File: config.mk
export PLATFORM = ihp-sg13g2
export DESIGN_NAME = hazard_ctrl
export DESIGN_NICKNAME = d
export VERILOG_FILES = /design/src/rtl/hazard_ctrl.sv
export SDC_FILE = /design/constraint.sdc
export NUM_CORES = 1
export LEC_CHECK = 0
export BUFFER_PORTS_ARGS = -buffer_cell sg13g2_buf_2
export CAP_MARGIN = 10
export CORE_UTILIZATION = 56
export CTS_CLUSTER_SIZE = 6
export DETAILED_ROUTE_END_ITERATION = 8
export GPL_TIMING_DRIVEN = 0
export MAX_ROUTING_LAYER = Metal4
export PLACE_DENSITY = 0.83
export SETUP_SLACK_MARGIN = 0.1
export SLEW_MARGIN = 20
export SYNTH_ARGS = -nofsm -noshare
export SYNTH_HDL_FRONTEND = slang
export SYNTH_SLANG_ARGS = --single-unit
File: constraint.sdc
create_clock -name d_clk -period 1.2 [get_ports d_clk]
set_input_delay 0.12 -clock d_clk [delete_from_list [all_inputs] [get_ports d_clk]]
set_output_delay 0.12 -clock d_clk [all_outputs]
set_load 0.02 [all_outputs]
File: src/rtl/hazard_ctrl.sv
// Pipeline interlock sequencer: turns load-use, branch and MDU hazards into per-stage
// stall/bubble/flush enables, stretching each hazard over its configured cycle count.
//   state    | meaning
//   RUN      | no hazard in progress; hazards act combinationally in the detection cycle
//   LU_STALL | holding PC and IF/ID, bubbling ID/EX for the remaining load-use cycles
//   FLUSH    | holding IF/ID clear for the remaining post-redirect cycles
//   MDU_WAIT | freezing the front end until the MDU completes or the watchdog fires
module hazard_ctrl #(
    parameter int LOAD_BUBBLES = 1,
    parameter int FLUSH_CYCLES = 2,
    parameter int MDU_TIMEOUT  = 64,
    parameter int CNT_W        = 16
) (
    input  logic             d_clk,
    input  logic             d_rst,
    input  logic             hc_i_load_use,
    input  logic             hc_i_branch_taken,
    input  logic             hc_i_mdu_start,
    input  logic             hc_i_mdu_done,
    output logic             hc_o_pc_stall,
    output logic             hc_o_fd_stall,
    output logic             hc_o_fd_flush,
    output logic             hc_o_ds_es_stall,
    output logic             hc_o_ds_es_bubble,
    output logic             hc_o_es_ms_bubble,
    output logic [1:0]       hc_o_state,
    output logic             hc_o_timeout,
    output logic [CNT_W-1:0] hc_o_stall_cnt
);

    localparam logic [1:0] S_RUN      = 2'd0;
    localparam logic [1:0] S_LU_STALL = 2'd1;
    localparam logic [1:0] S_FLUSH    = 2'd2;
    localparam logic [1:0] S_MDU_WAIT = 2'd3;

    localparam int CNT_MAX = (LOAD_BUBBLES > FLUSH_CYCLES) ? LOAD_BUBBLES : FLUSH_CYCLES;
    localparam int HW      = $clog2(CNT_MAX + 1);
    localparam int WW      = $clog2(MDU_TIMEOUT + 1);

    localparam logic [HW-1:0] LU_RELOAD = HW'(LOAD_BUBBLES - 1);
    localparam logic [HW-1:0] FL_RELOAD = HW'(FLUSH_CYCLES - 1);
    localparam logic [HW-1:0] CNT_ONE   = HW'(1);
    localparam logic [WW-1:0] WD_LAST   = WW'(MDU_TIMEOUT - 1);
    localparam logic [WW-1:0] WD_ONE    = WW'(1);

    logic [1:0]       state_q, state_d;
    logic [HW-1:0]    cnt_q, cnt_d;
    logic [WW-1:0]    wdog_q, wdog_d;
    logic             timeout_q, timeout_d;
    logic [CNT_W-1:0] stall_cnt_q, stall_cnt_d;

    always_comb begin
        state_d           = state_q;
        cnt_d             = cnt_q;
        wdog_d            = wdog_q;
        timeout_d         = timeout_q;
        hc_o_pc_stall     = 1'b0;
        hc_o_fd_stall     = 1'b0;
        hc_o_fd_flush     = 1'b0;
        hc_o_ds_es_stall  = 1'b0;
        hc_o_ds_es_bubble = 1'b0;
        hc_o_es_ms_bubble = 1'b0;
        case (state_q)
            S_RUN, S_LU_STALL: begin
                if (hc_i_branch_taken) begin
                    // Redirect wins: squash the wrong-path fetch and the ID consumer.
                    hc_o_fd_flush     = 1'b1;
                    hc_o_ds_es_bubble = 1'b1;
                    if (FLUSH_CYCLES > 1) begin
                        cnt_d   = FL_RELOAD;
                        state_d = S_FLUSH;
                    end else begin
                        state_d = S_RUN;
                    end
                end else if (state_q == S_RUN && hc_i_mdu_start) begin
                    hc_o_pc_stall     = 1'b1;
                    hc_o_fd_stall     = 1'b1;
                    hc_o_ds_es_stall  = 1'b1;
                    hc_o_es_ms_bubble = 1'b1;
                    wdog_d            = WD_ONE;
                    if (!hc_i_mdu_done) state_d = S_MDU_WAIT;
                end else if (state_q == S_LU_STALL || hc_i_load_use) begin
                    hc_o_pc_stall     = 1'b1;
                    hc_o_fd_stall     = 1'b1;
                    hc_o_ds_es_bubble = 1'b1;
                    if (state_q == S_LU_STALL) begin
                        if (cnt_q == CNT_ONE) state_d = S_RUN;
                        else                  cnt_d   = cnt_q - CNT_ONE;
                    end else if (LOAD_BUBBLES > 1) begin
                        cnt_d   = LU_RELOAD;
                        state_d = S_LU_STALL;
                    end
                end
            end
            S_FLUSH: begin
                hc_o_fd_flush = 1'b1;
                if (hc_i_branch_taken)   cnt_d   = FL_RELOAD;
                else if (cnt_q == CNT_ONE) state_d = S_RUN;
                else                     cnt_d   = cnt_q - CNT_ONE;
            end
            default: begin
                hc_o_pc_stall     = 1'b1;
                hc_o_fd_stall     = 1'b1;
                hc_o_ds_es_stall  = 1'b1;
                hc_o_es_ms_bubble = 1'b1;
                if (hc_i_mdu_done) begin
                    state_d = S_RUN;
                end else if (wdog_q == WD_LAST) begin
                    timeout_d = 1'b1;
                    state_d   = S_RUN;
                end else begin
                    wdog_d = wdog_q + WD_ONE;
                end
            end
        endcase
    end

    always_comb begin
        stall_cnt_d = stall_cnt_q;
        if (hc_o_pc_stall && stall_cnt_q != {CNT_W{1'b1}}) stall_cnt_d = stall_cnt_q + CNT_W'(1);
    end

    always_ff @(posedge d_clk or negedge d_rst) begin
        if (!d_rst) begin
            state_q     <= S_RUN;
            cnt_q       <= '0;
            wdog_q      <= '0;
            timeout_q   <= 1'b0;
            stall_cnt_q <= '0;
        end else begin
            state_q     <= state_d;
            cnt_q       <= cnt_d;
            wdog_q      <= wdog_d;
            timeout_q   <= timeout_d;
            stall_cnt_q <= stall_cnt_d;
        end
    end

    assign hc_o_state     = state_q;
    assign hc_o_timeout   = timeout_q;
    assign hc_o_stall_cnt = stall_cnt_q;

endmodule

==> flow_summary_export.csv, run 1 <==
group,metric,value,unit
status,outcome,"complete, but fails checks",
status,violations,"setup timing",
synth,ys_seq_area_share,47.64,%
synth,synthTopCellsByArea,"dfrbpq_1 (48%), mux2_1 (4.4%), o21ai_1 (4.4%)",
sta,worstMarginPinSlew,0.2535,ns
cells_and_area,n_antenna_cell,0,
synth,synth_top_area_share,47.64,%
cells_and_area,fillers,145,
sta,period_needed,1.355,ns
placement,place.port_buffers,30,
setup_path,r2r_slack,-0.16,ns
synth,syn_area_per_cell,16.18,sq um
power_and_ir_drop,power,3.675,mW
die,ios,31,
cells_and_area,final_area,4121,sq um
die,rows,18,
clock_network,clock_path_buffers,2,
sta,slew_violations,0,
sta,whs,0.1149,ns
worst_hold_path,holdPathStages,2,
clock_network,clock_latency,0.21,ns
cells_and_area,final_cell_mix,"buf_1 (41), buf_2 (37), dfrbpq_1 (21)",
sta,max_freq,737.9,MHz
synth,synth_top_cell_by_area,"dfrbpq_1",
synth,ys_warn_count,1,
drt,vias,1843,
drt,first_pass_iters,4,
cells_and_area,drive_gt1_share,33.46,%
global_route,grt_max_degree,9,
clock_network,hold_buffers,0,
power_and_ir_drop,p_per_area,892.0,nW/um^2
drt,drtIter0Drc,132,
synth,synth_fp_nets,184,
clock_network,cts.htree.levels,2,
die,die_h,106.7,microns
sta,finalHoldViolCount,0,
global_route,grt_pass1_wl,10.31,mm
drt,final_antenna_net_count,0,
sta,max_slew_margin,89.89,%
setup_path,reg2reg_depth,7,
synth,ys_ff_latch,28,
global_route,grt_pass1_vias,1574,
cells_and_area,area_delta_synth_final,43.10,%
drt,routed_wl,7.854,mm
setup_path,critPathLaunchType,"flop",
sta,fin_crit_sh,112.9,%
sta,finClkSkew,0.007192,ns
synth,synth_cell_types,30,
cells_and_area,finalNetCount,275,
clock_network,path_clk_slew,0.06,ns
placement,dp.final_hpwl,4.195,mm
setup_path,setup.worst_path.class,"reg -> reg",
synth,synthesis.area,2879,sq um
placement,placed_cell_area,3246,sq um
sta,setup_viol,26,
power_and_ir_drop,ir_drop,8.358,mV
worst_hold_path,min_path_type,"in -> reg",
placement,post-place-ws,-0.3007,ns
cells_and_area,final_common_cell,"buf_1",
synth,syn_inst,178,
drt,viasPerCell,6.851,
cells_and_area,final_util,85.25,%
die,start_util,59.57,%
global_route,antenna_found_initial,0,
placement,gp_congestion,0.5959,
clock_network,cts_sinks,28,
setup_path,critical_path_required,1.29,ns
die,fp.dieArea,11390,sq um
clock_network,cts_root_buf,"buf_4",
cells_and_area,seqCellArea,1384,sq um
clock_network,cts_buffers,5,
drt,drc_errors,0,
sta,drv_fanout,0,
clock_network,cts_tree,"done",
die,core,4834,sq um
sta,finalWorstSetupSlack,-0.1552,ns
cells_and_area,multi_input_area,1441,sq um
global_route,overflow,0,
power_and_ir_drop,power.leakage,87.81,nW
sta,rsz0062_at_grt,"yes",
setup_path,crit_arrival,1.45,ns
setup_path,crit_fanout,8,
die,taps,0,
global_route,grt.total_usage,11.62,%
synth,ys.flop_type,"dfrbpq_1",
flow_run,cap_violations,0,
die,die_x,106.7,microns
setup_path,end_kind,"flop",
drt,wl_per_cell,29.20,microns
-- timing repair --
action	CTS	global route
resized for setup	40	26
pin swaps	12	15
setup buffers	27	16
cloned	0	0
setup endpoints to repair	29	31
-- where the power goes --
part,internal [mW],switching [mW],total (mW)
clock,0.174,0.223,0.396
sequential,1.57,0.177,1.74
combinational,0.837,0.699,1.54
total,2.58,1.10,3.68
-- area by class of cell --
type,count,share of cell area (%)
flip-flops and latches,28,33.60
multi-input cells,128,34.96
plain buffers,11,4.095
repair buffers,84,23.47
inverters,11,1.761
clock buffers,7,2.114
-- synthesized netlist by cell type (all sizes together), types with 7 or more instances --
| library cell | instances |
|---|---|
| a21oi | 7 |
| dfrbpq | 28 |
| nand2 | 14 |
| nand2b | 9 |
| inv | 11 |
| mux2 | 7 |
| nor4 | 7 |
| nor2 | 11 |
| o21ai | 14 |
| nand3 | 11 |
| buf | 11 |
-- stage by stage --
step                      instances  TNS [ns]
after floorplan                 178         0
after global placement          208   -0.2647
after detailed placement        219    -4.261
after CTS                       253    -1.031
after global routing            269    -4.104
final                           269    -1.916
-- worst max-delay path, cell delays in order (launching register included) --
cell	delay (ns)
dfrbpq_2	0.22
and4_2	0.21
nand4_1	0.14
buf_1	0.11
buf_2	0.08
buf_4	0.10
nor4_2	0.16
mux2_1	0.21
-- per-layer routing --
layer | part of all wire [%] | global-route usage, % | vias to the layer above | routed length (microns)
Metal5 | 0 | - | - | 0
Metal3 | 37 | 10.51 | 130 | 2872
Metal2 | 52 | 24.18 | 881 | 4073
Metal1 | - | - | 832 | -
Metal4 | 12 | 0.5181 | 0 | 909
-- final timing paths --
check                                         startpoint                             end
setup / recovery           hc_o_stall_cnt[3]$_DFFE_PN0P_  hc_o_stall_cnt[12]$_DFFE_PN0P_
hold / removal                         hc_i_branch_taken            cnt_q[1]$_DFFE_PN0P_
setup reg to reg           hc_o_stall_cnt[3]$_DFFE_PN0P_  hc_o_stall_cnt[12]$_DFFE_PN0P_
hold reg to reg                 hc_o_timeout$_DFFE_PN0P_        hc_o_timeout$_DFFE_PN0P_
max in group asynchronous                          d_rst           wdog_q[1]$_DFFE_PN0P_
min in group asynchronous                          d_rst           wdog_q[5]$_DFFE_PN0P_
-- kinds of logic (layout without fill, tap and decap cells) --
kind of cell | Yosys count | count (layout) | share of synthesized area [%]
and+or+nand+nor | 84 | 84 | 28.23
AOI/OAI and AO/OA | 32 | 32 | 11.34
DFF | 28 | 28 | 47.64
buffers and inverters | 22 | 113 | 5.860
muxes | 7 | 7 | 4.411
xor gates and xnor gates | 5 | 5 | 2.521
-- registers in the layout (all words and copies together) (netlist names) --
| name | cells |
|---|---|
| cnt_q | 2 |
| hc_o_stall_cnt | 16 |
| hc_o_state | 2 |
| hc_o_timeout | 1 |
| wdog_q | 7 |
Power figures use the tool's default switching activity.
==> inputs of run 2 (changes only) <==
CELL_PAD_IN_SITES_DETAIL_PLACEMENT = 0   (was default)
CELL_PAD_IN_SITES_GLOBAL_PLACEMENT = 1   (was default)
CORE_UTILIZATION = 44   (was 56)
SETUP_SLACK_MARGIN = 0.2   (was 0.1)
==> run 2 against run 1 <==
- the run still ends with setup timing unresolved
- combinational power grew 19%
- first-iteration DRC count shrank 36%
- sequential share of layout area shrank 1.2 points
- die area grew 18%
- wire length shrank 19%
- hold slack gained 0.0018 ns
- critical path depth grew 3
- power grew 7.5%
- register-to-register slack gained 0.06 ns
==> flow_summary_export.csv, run 2 (synthesis results as in run 1) <==
group,metric,value,unit
global_route,grt_pass1_vias,1545,
die,die_x,115.9,microns
global_route,antenna_found_initial,0,
global_route,overflow,0,
setup_path,crit_fanout,8,
cells_and_area,final_cell_mix,"buf_2 (40), buf_1 (36), dfrbpq_1 (18)",
clock_network,cts_tree,"done",
clock_network,cts_buffers,5,
sta,max_slew_margin,90.29,%
placement,place.port_buffers,30,
drt,final_antenna_net_count,0,
die,die_h,115.9,microns
setup_path,end_kind,"primary output",
power_and_ir_drop,ir_drop,7.940,mV
clock_network,hold_buffers,0,
sta,drv_fanout,0,
drt,vias,1610,
die,core,6363,sq um
cells_and_area,largest_reg_flops,16,
setup_path,setup.worst_path.class,"reg -> out",
sta,slew_violations,0,
sta,worstMarginPinSlew,0.2435,ns
sta,finalWorstSetupSlack,-0.09677,ns
status,violations,"setup timing",
placement,post-place-ws,-0.2814,ns
placement,dp.final_hpwl,4.381,mm
cells_and_area,area_delta_synth_final,48.83,%
power_and_ir_drop,power.leakage,169.8,nW
setup_path,crit_arrival,1.18,ns
clock_network,cts_sinks,28,
drt,dr_wl_metal3,2.542,mm
cells_and_area,final_common_cell,"buf_2",
sta,rsz0062_at_grt,"yes",
clock_network,clock_latency,0.20,ns
drt,drtIter0Drc,85,
global_route,grt_pass1_wl,9.784,mm
drt,drc_errors,0,
clock_network,path_clk_slew,0.05,ns
worst_hold_path,min_path_type,"in -> reg",
clock_network,clock_path_buffers,2,
die,ios,31,
status,outcome,"complete, but fails checks",
drt,viasPerCell,5.941,
flow_run,cap_violations,0,
drt,wl_metal2,3.574,mm
placement,gp_congestion,0.6414,
sta,period_needed,1.297,ns
global_route,grt.total_usage,8.809,%
cells_and_area,drive_gt1_share,36.16,%
die,start_util,45.25,%
setup_path,critPathLaunchType,"flop",
sta,fin_crit_sh,108.1,%
clock_network,cts_root_buf,"buf_4",
clock_network,cts.htree.levels,2,
die,fp.dieArea,13430,sq um
die,rows,21,
die,taps,0,
drt,wl_per_cell,23.53,microns
sta,finalHoldViolCount,0,
sta,finClkSkew,0.005071,ns
sta,fin_setup_tns,-1.517,ns
setup_path,critical_path_required,1.08,ns
drt,metal4_length,259,microns
sta,whs,0.1167,ns
cells_and_area,n_antenna_cell,0,
sta,max_freq,771.1,MHz
power_and_ir_drop,p_per_area,921.9,nW/um^2
sta,setup_viol,28,
drt,routed_wl,6.376,mm
cells_and_area,finalNetCount,276,
drt,first_pass_iters,4,
global_route,grt_max_degree,9,
-- run 2: power by group --
group          switching, mW  internal, mW
registers              0.168          1.57
logic                  0.701          1.13
clock network          0.202         0.182
-- run 2: cell type report --
cell class                 instances  area, sq um
fill                             294         2077
multi-input combinational        128         1417
sequential                        28         1390
timing repair buffer              85         1103
buffer                            11        206.8
clock buffer                       8        94.35
inverter                          11        74.39
-- run 2: critical path, stage by stage (launching register included) --
cell      delay (ns)
dfrbpq_2        0.20
buf_8           0.08
buf_16          0.07
or2_1           0.11
buf_8           0.08
a21o_1          0.13
buf_8           0.09
buf_16          0.08
inv_8           0.02
buf_8           0.06
buf_16          0.06
-- run 2: metal layers --
metal | vias to the layer above | global-route usage [%] | part of all wire (%)
Metal1 | 834 | - | -
Metal2 | 719 | 17.53 | 56
Metal3 | 57 | 8.877 | 40
Metal4 | 0 | 0 | 4.1
Metal5 | - | - | 0
-- run 2: worst paths after layout --
check,from,end,slack (ns),cells past startpoint
setup / recovery,hc_o_state[1]$_DFFE_PN0P_,hc_o_pc_stall,-0.1,10
hold / removal,hc_i_branch_taken,cnt_q[1]$_DFFE_PN0P_,0.12,2
setup reg to reg,hc_o_state[1]$_DFFE_PN0P_,hc_o_stall_cnt[9]$_DFFE_PN0P_,-0.1,10
hold reg to reg,hc_o_timeout$_DFFE_PN0P_,hc_o_timeout$_DFFE_PN0P_,0.29,1
max in group asynchronous,d_rst,wdog_q[4]$_DFFE_PN0P_,0.59,3
min in group asynchronous,d_rst,wdog_q[1]$_DFFE_PN0P_,0.30,2
-- run 2: per-stage QoR --
stage	instances	instance area [sq um]	util [%]	total power [mW]
6_report	271	4286	67.35	3.951
5_1_grt	271	4286	67.35	4.114
4_1_cts	259	4030	63.33	3.685
3_5_place_dp	218	3268	51.35	2.637
3_3_place_gp	208	3195	50.21	2.569
2_1_floorplan	178	2923	-	2.291
-- run 2: what timing repair did --
item / 4_1_cts / 5_1_grt
setup buffers: 33 / 12
resized for setup: 45 / 28
endpoints found under the setup margin: 33 / 34
pin swaps: 19 / 13
==> inputs of run 3 (changes only) <==
MAX_ROUTING_LAYER = default   (was Metal4)
SLEW_MARGIN = default   (was 20)
==> run 3 against run 2 <==
- the run still ends with setup timing unresolved
- via count rose by 0.25%
- critical path depth stayed put
- sequential power about the same
- sequential share of layout area grew 0.11 points
- setup slack got worse by 0.0010 ns
- wire length down 2.0%
- global-route usage fell by 2.5 points
- combinational power about the same
- utilization decreased by 0.23 points
- cell area is 0.34% lower
==> flow_summary_export.csv, run 3 (synthesis results as in run 1) <==
group,metric,value,unit
status,outcome,"complete, but fails checks",
status,violations,"setup timing",
clock_network,cts_buffers,5,
setup_path,cp_num_cells,10,
drt,wl_per_cell,23.23,microns
sta,setup_viol,28,
power_and_ir_drop,p_clk_share,9.7,%
placement,gp_congestion,0.5134,
power_and_ir_drop,power.leakage,171.1,nW
clock_network,clock_latency,0.20,ns
die,start_util,45.25,%
cells_and_area,fillers,293,
drt,wl_metal2,3.450,mm
clock_network,path_clk_slew,0.05,ns
cells_and_area,final_cell_mix,"buf_2 (40), buf_1 (34), dfrbpq_1 (18)",
global_route,grt_pass1_wl,9.720,mm
power_and_ir_drop,seqPwrFrac,44.3,%
die,die_x,115.9,microns
cells_and_area,final_common_cell,"buf_2",
power_and_ir_drop,switching_share,26.97,%
cells_and_area,finalNetCount,274,
drt,drtIter0Drc,69,
clock_network,cts_sinks,28,
sta,finalWorstSetupSlack,-0.09781,ns
drt,routed_wl,6.250,mm
flow_run,cap_violations,0,
sta,finClkSkew,0.006297,ns
global_route,grt.total_usage,6.288,%
power_and_ir_drop,intPower,2.870,mW
setup_path,reg2reg_depth,9,
drt,drc_errors,0,
sta,rsz0062_at_grt,"yes",
setup_path,path_buf_inv,8,
sta,drv_fanout,0,
cells_and_area,n_antenna_cell,0,
setup_path,crit_fanout,8,
cells_and_area,area_delta_synth_final,48.33,%
cells_and_area,final_cells,269,
clock_network,clock_path_buffers,2,
setup_path,setup.worst_path.class,"reg -> out",
sta,max_slew_margin,90.16,%
power_and_ir_drop,power,3.930,mW
setup_path,crit_chain,"buf_8 -> buf_16 -> or2_1 -> buf_8 -> a21o_1 -> buf_8 -> buf_16 -> inv_8 -> buf_8 -> buf_16",
setup_path,critical_path_required,1.08,ns
placement,numPlacedInstances,218,
sta,whs,0.1184,ns
die,rows,21,
sta,max_freq,770.5,MHz
setup_path,cp_slowest_cell,"dfrbpq_2",
global_route,grt_max_degree,9,
power_and_ir_drop,p_per_area,920.2,nW/um^2
worst_hold_path,holdPathStages,2,
clock_network,cts_root_buf,"buf_4",
placement,dp.final_hpwl,4.381,mm
drt,vias,1614,
die,core,6363,sq um
sta,slew_violations,0,
setup_path,critPathLaunchType,"flop",
worst_hold_path,min_path_type,"in -> reg",
setup_path,critical_path.top_delay_family,"buffers and inverters",
power_and_ir_drop,p_switching,1.060,mW
cells_and_area,drive_gt1_share,36.43,%
die,die_h,115.9,microns
clock_network,cts_tree,"done",
placement,post-place-ws,-0.2814,ns
global_route,grt_pass1_vias,1540,
sta,period_needed,1.298,ns
power_and_ir_drop,ir_drop,7.917,mV
die,taps,0,
setup_path,crit_arrival,1.18,ns
power_and_ir_drop,power_frac_comb,46.0,%
placement,placed_cell_area,3268,sq um
setup_path,end_kind,"primary output",
cells_and_area,final_area,4271,sq um
setup_path,cpMostUsedCell,"buf_8",
placement,place.port_buffers,30,
drt,viasPerCell,6.000,
sta,worstMarginPinSlew,0.2466,ns
clock_network,cts.htree.levels,2,
cells_and_area,largest_reg_flops,16,
global_route,overflow,0,
clock_network,hold_buffers,0,
global_route,antenna_found_initial,0,
setup_path,slowest_delay,0.20,ns
sta,finalHoldViolCount,0,
die,ios,31,
die,fp.dieArea,13430,sq um
drt,first_pass_iters,4,
sta,fin_crit_sh,108.2,%
drt,final_antenna_net_count,0,
drt,metal4_length,296,microns
drt,dr_wl_metal3,2.500,mm
[run 3: changes by cell type in the layout (fill, tap and decap cells not counted)]
cell / before / now
buf_1: 36 / 34
[run 3: path summary, 6_finish.rpt]
check	endpoint	slack (ns)	start
min	cnt_q[1]$_DFFE_PN0P_	0.12	hc_i_branch_taken
min reg2reg	hc_o_timeout$_DFFE_PN0P_	0.29	hc_o_timeout$_DFFE_PN0P_
max in group asynchronous	wdog_q[4]$_DFFE_PN0P_	0.59	d_rst
max reg2reg	hc_o_stall_cnt[8]$_DFFE_PN0P_	-0.09	hc_o_state[1]$_DFFE_PN0P_
min in group asynchronous	wdog_q[1]$_DFFE_PN0P_	0.29	d_rst
max	hc_o_pc_stall	-0.1	hc_o_state[1]$_DFFE_PN0P_
[run 3: final cells by class]
| class | count | area, sq um | area share, % |
|---|---|---|---|
| buffer | 11 | 206.8 | 4.843 |
| sequential | 28 | 1390 | 32.54 |
| clock buffer | 8 | 94.35 | 2.209 |
| inverter | 11 | 74.39 | 1.742 |
| timing repair buffer | 83 | 1089 | 25.49 |
| multi-input combinational | 128 | 1417 | 33.18 |
[run 3: timing repair]
| item | 4_1_cts | 5_1_grt |
|---|---|---|
| pin swaps | 19 | 13 |
| setup buffers | 33 | 10 |
| resized for setup | 45 | 28 |
| cloned | 0 | 0 |
| endpoints found under the setup margin | 33 | 34 |
[run 3: power groups by stage]
stage	combinational, mW	clock [mW]	sequential (mW)
finish	1.81	0.381	1.74
floorplan	0.511	0	1.78
global placement	0.837	0	1.73
CTS	1.57	0.387	1.73
global route	1.92	0.417	1.76
detailed placement	0.888	0	1.75
[run 3: per-stage QoR]
stage	TNS (ns)	util, %
after global routing	-3.409	67.12
after CTS	-0.8162	63.33
after floorplan	0	-
after global placement	-0.4421	50.21
after detailed placement	-4.242	51.35
final	-1.569	67.12
[run 3: worst reg2reg max path, stage by stage, from the launching register on]
cell and delay [ns]:
dfrbpq_2 0.20, buf_8 0.08, buf_16 0.07, or2_1 0.12, buf_8 0.08, a21o_1 0.13, buf_8 0.09, buf_16 0.08
nor4_1 0.19, xor2_1 0.14
[run 3: routing by layer]
metal	up-vias	track usage [%]	part of all wire, %
Metal3	59	8.903	40
Metal5	-	0	0.048
Metal4	2	0	4.7
Metal2	721	17.39	55
Metal1	832	-	-
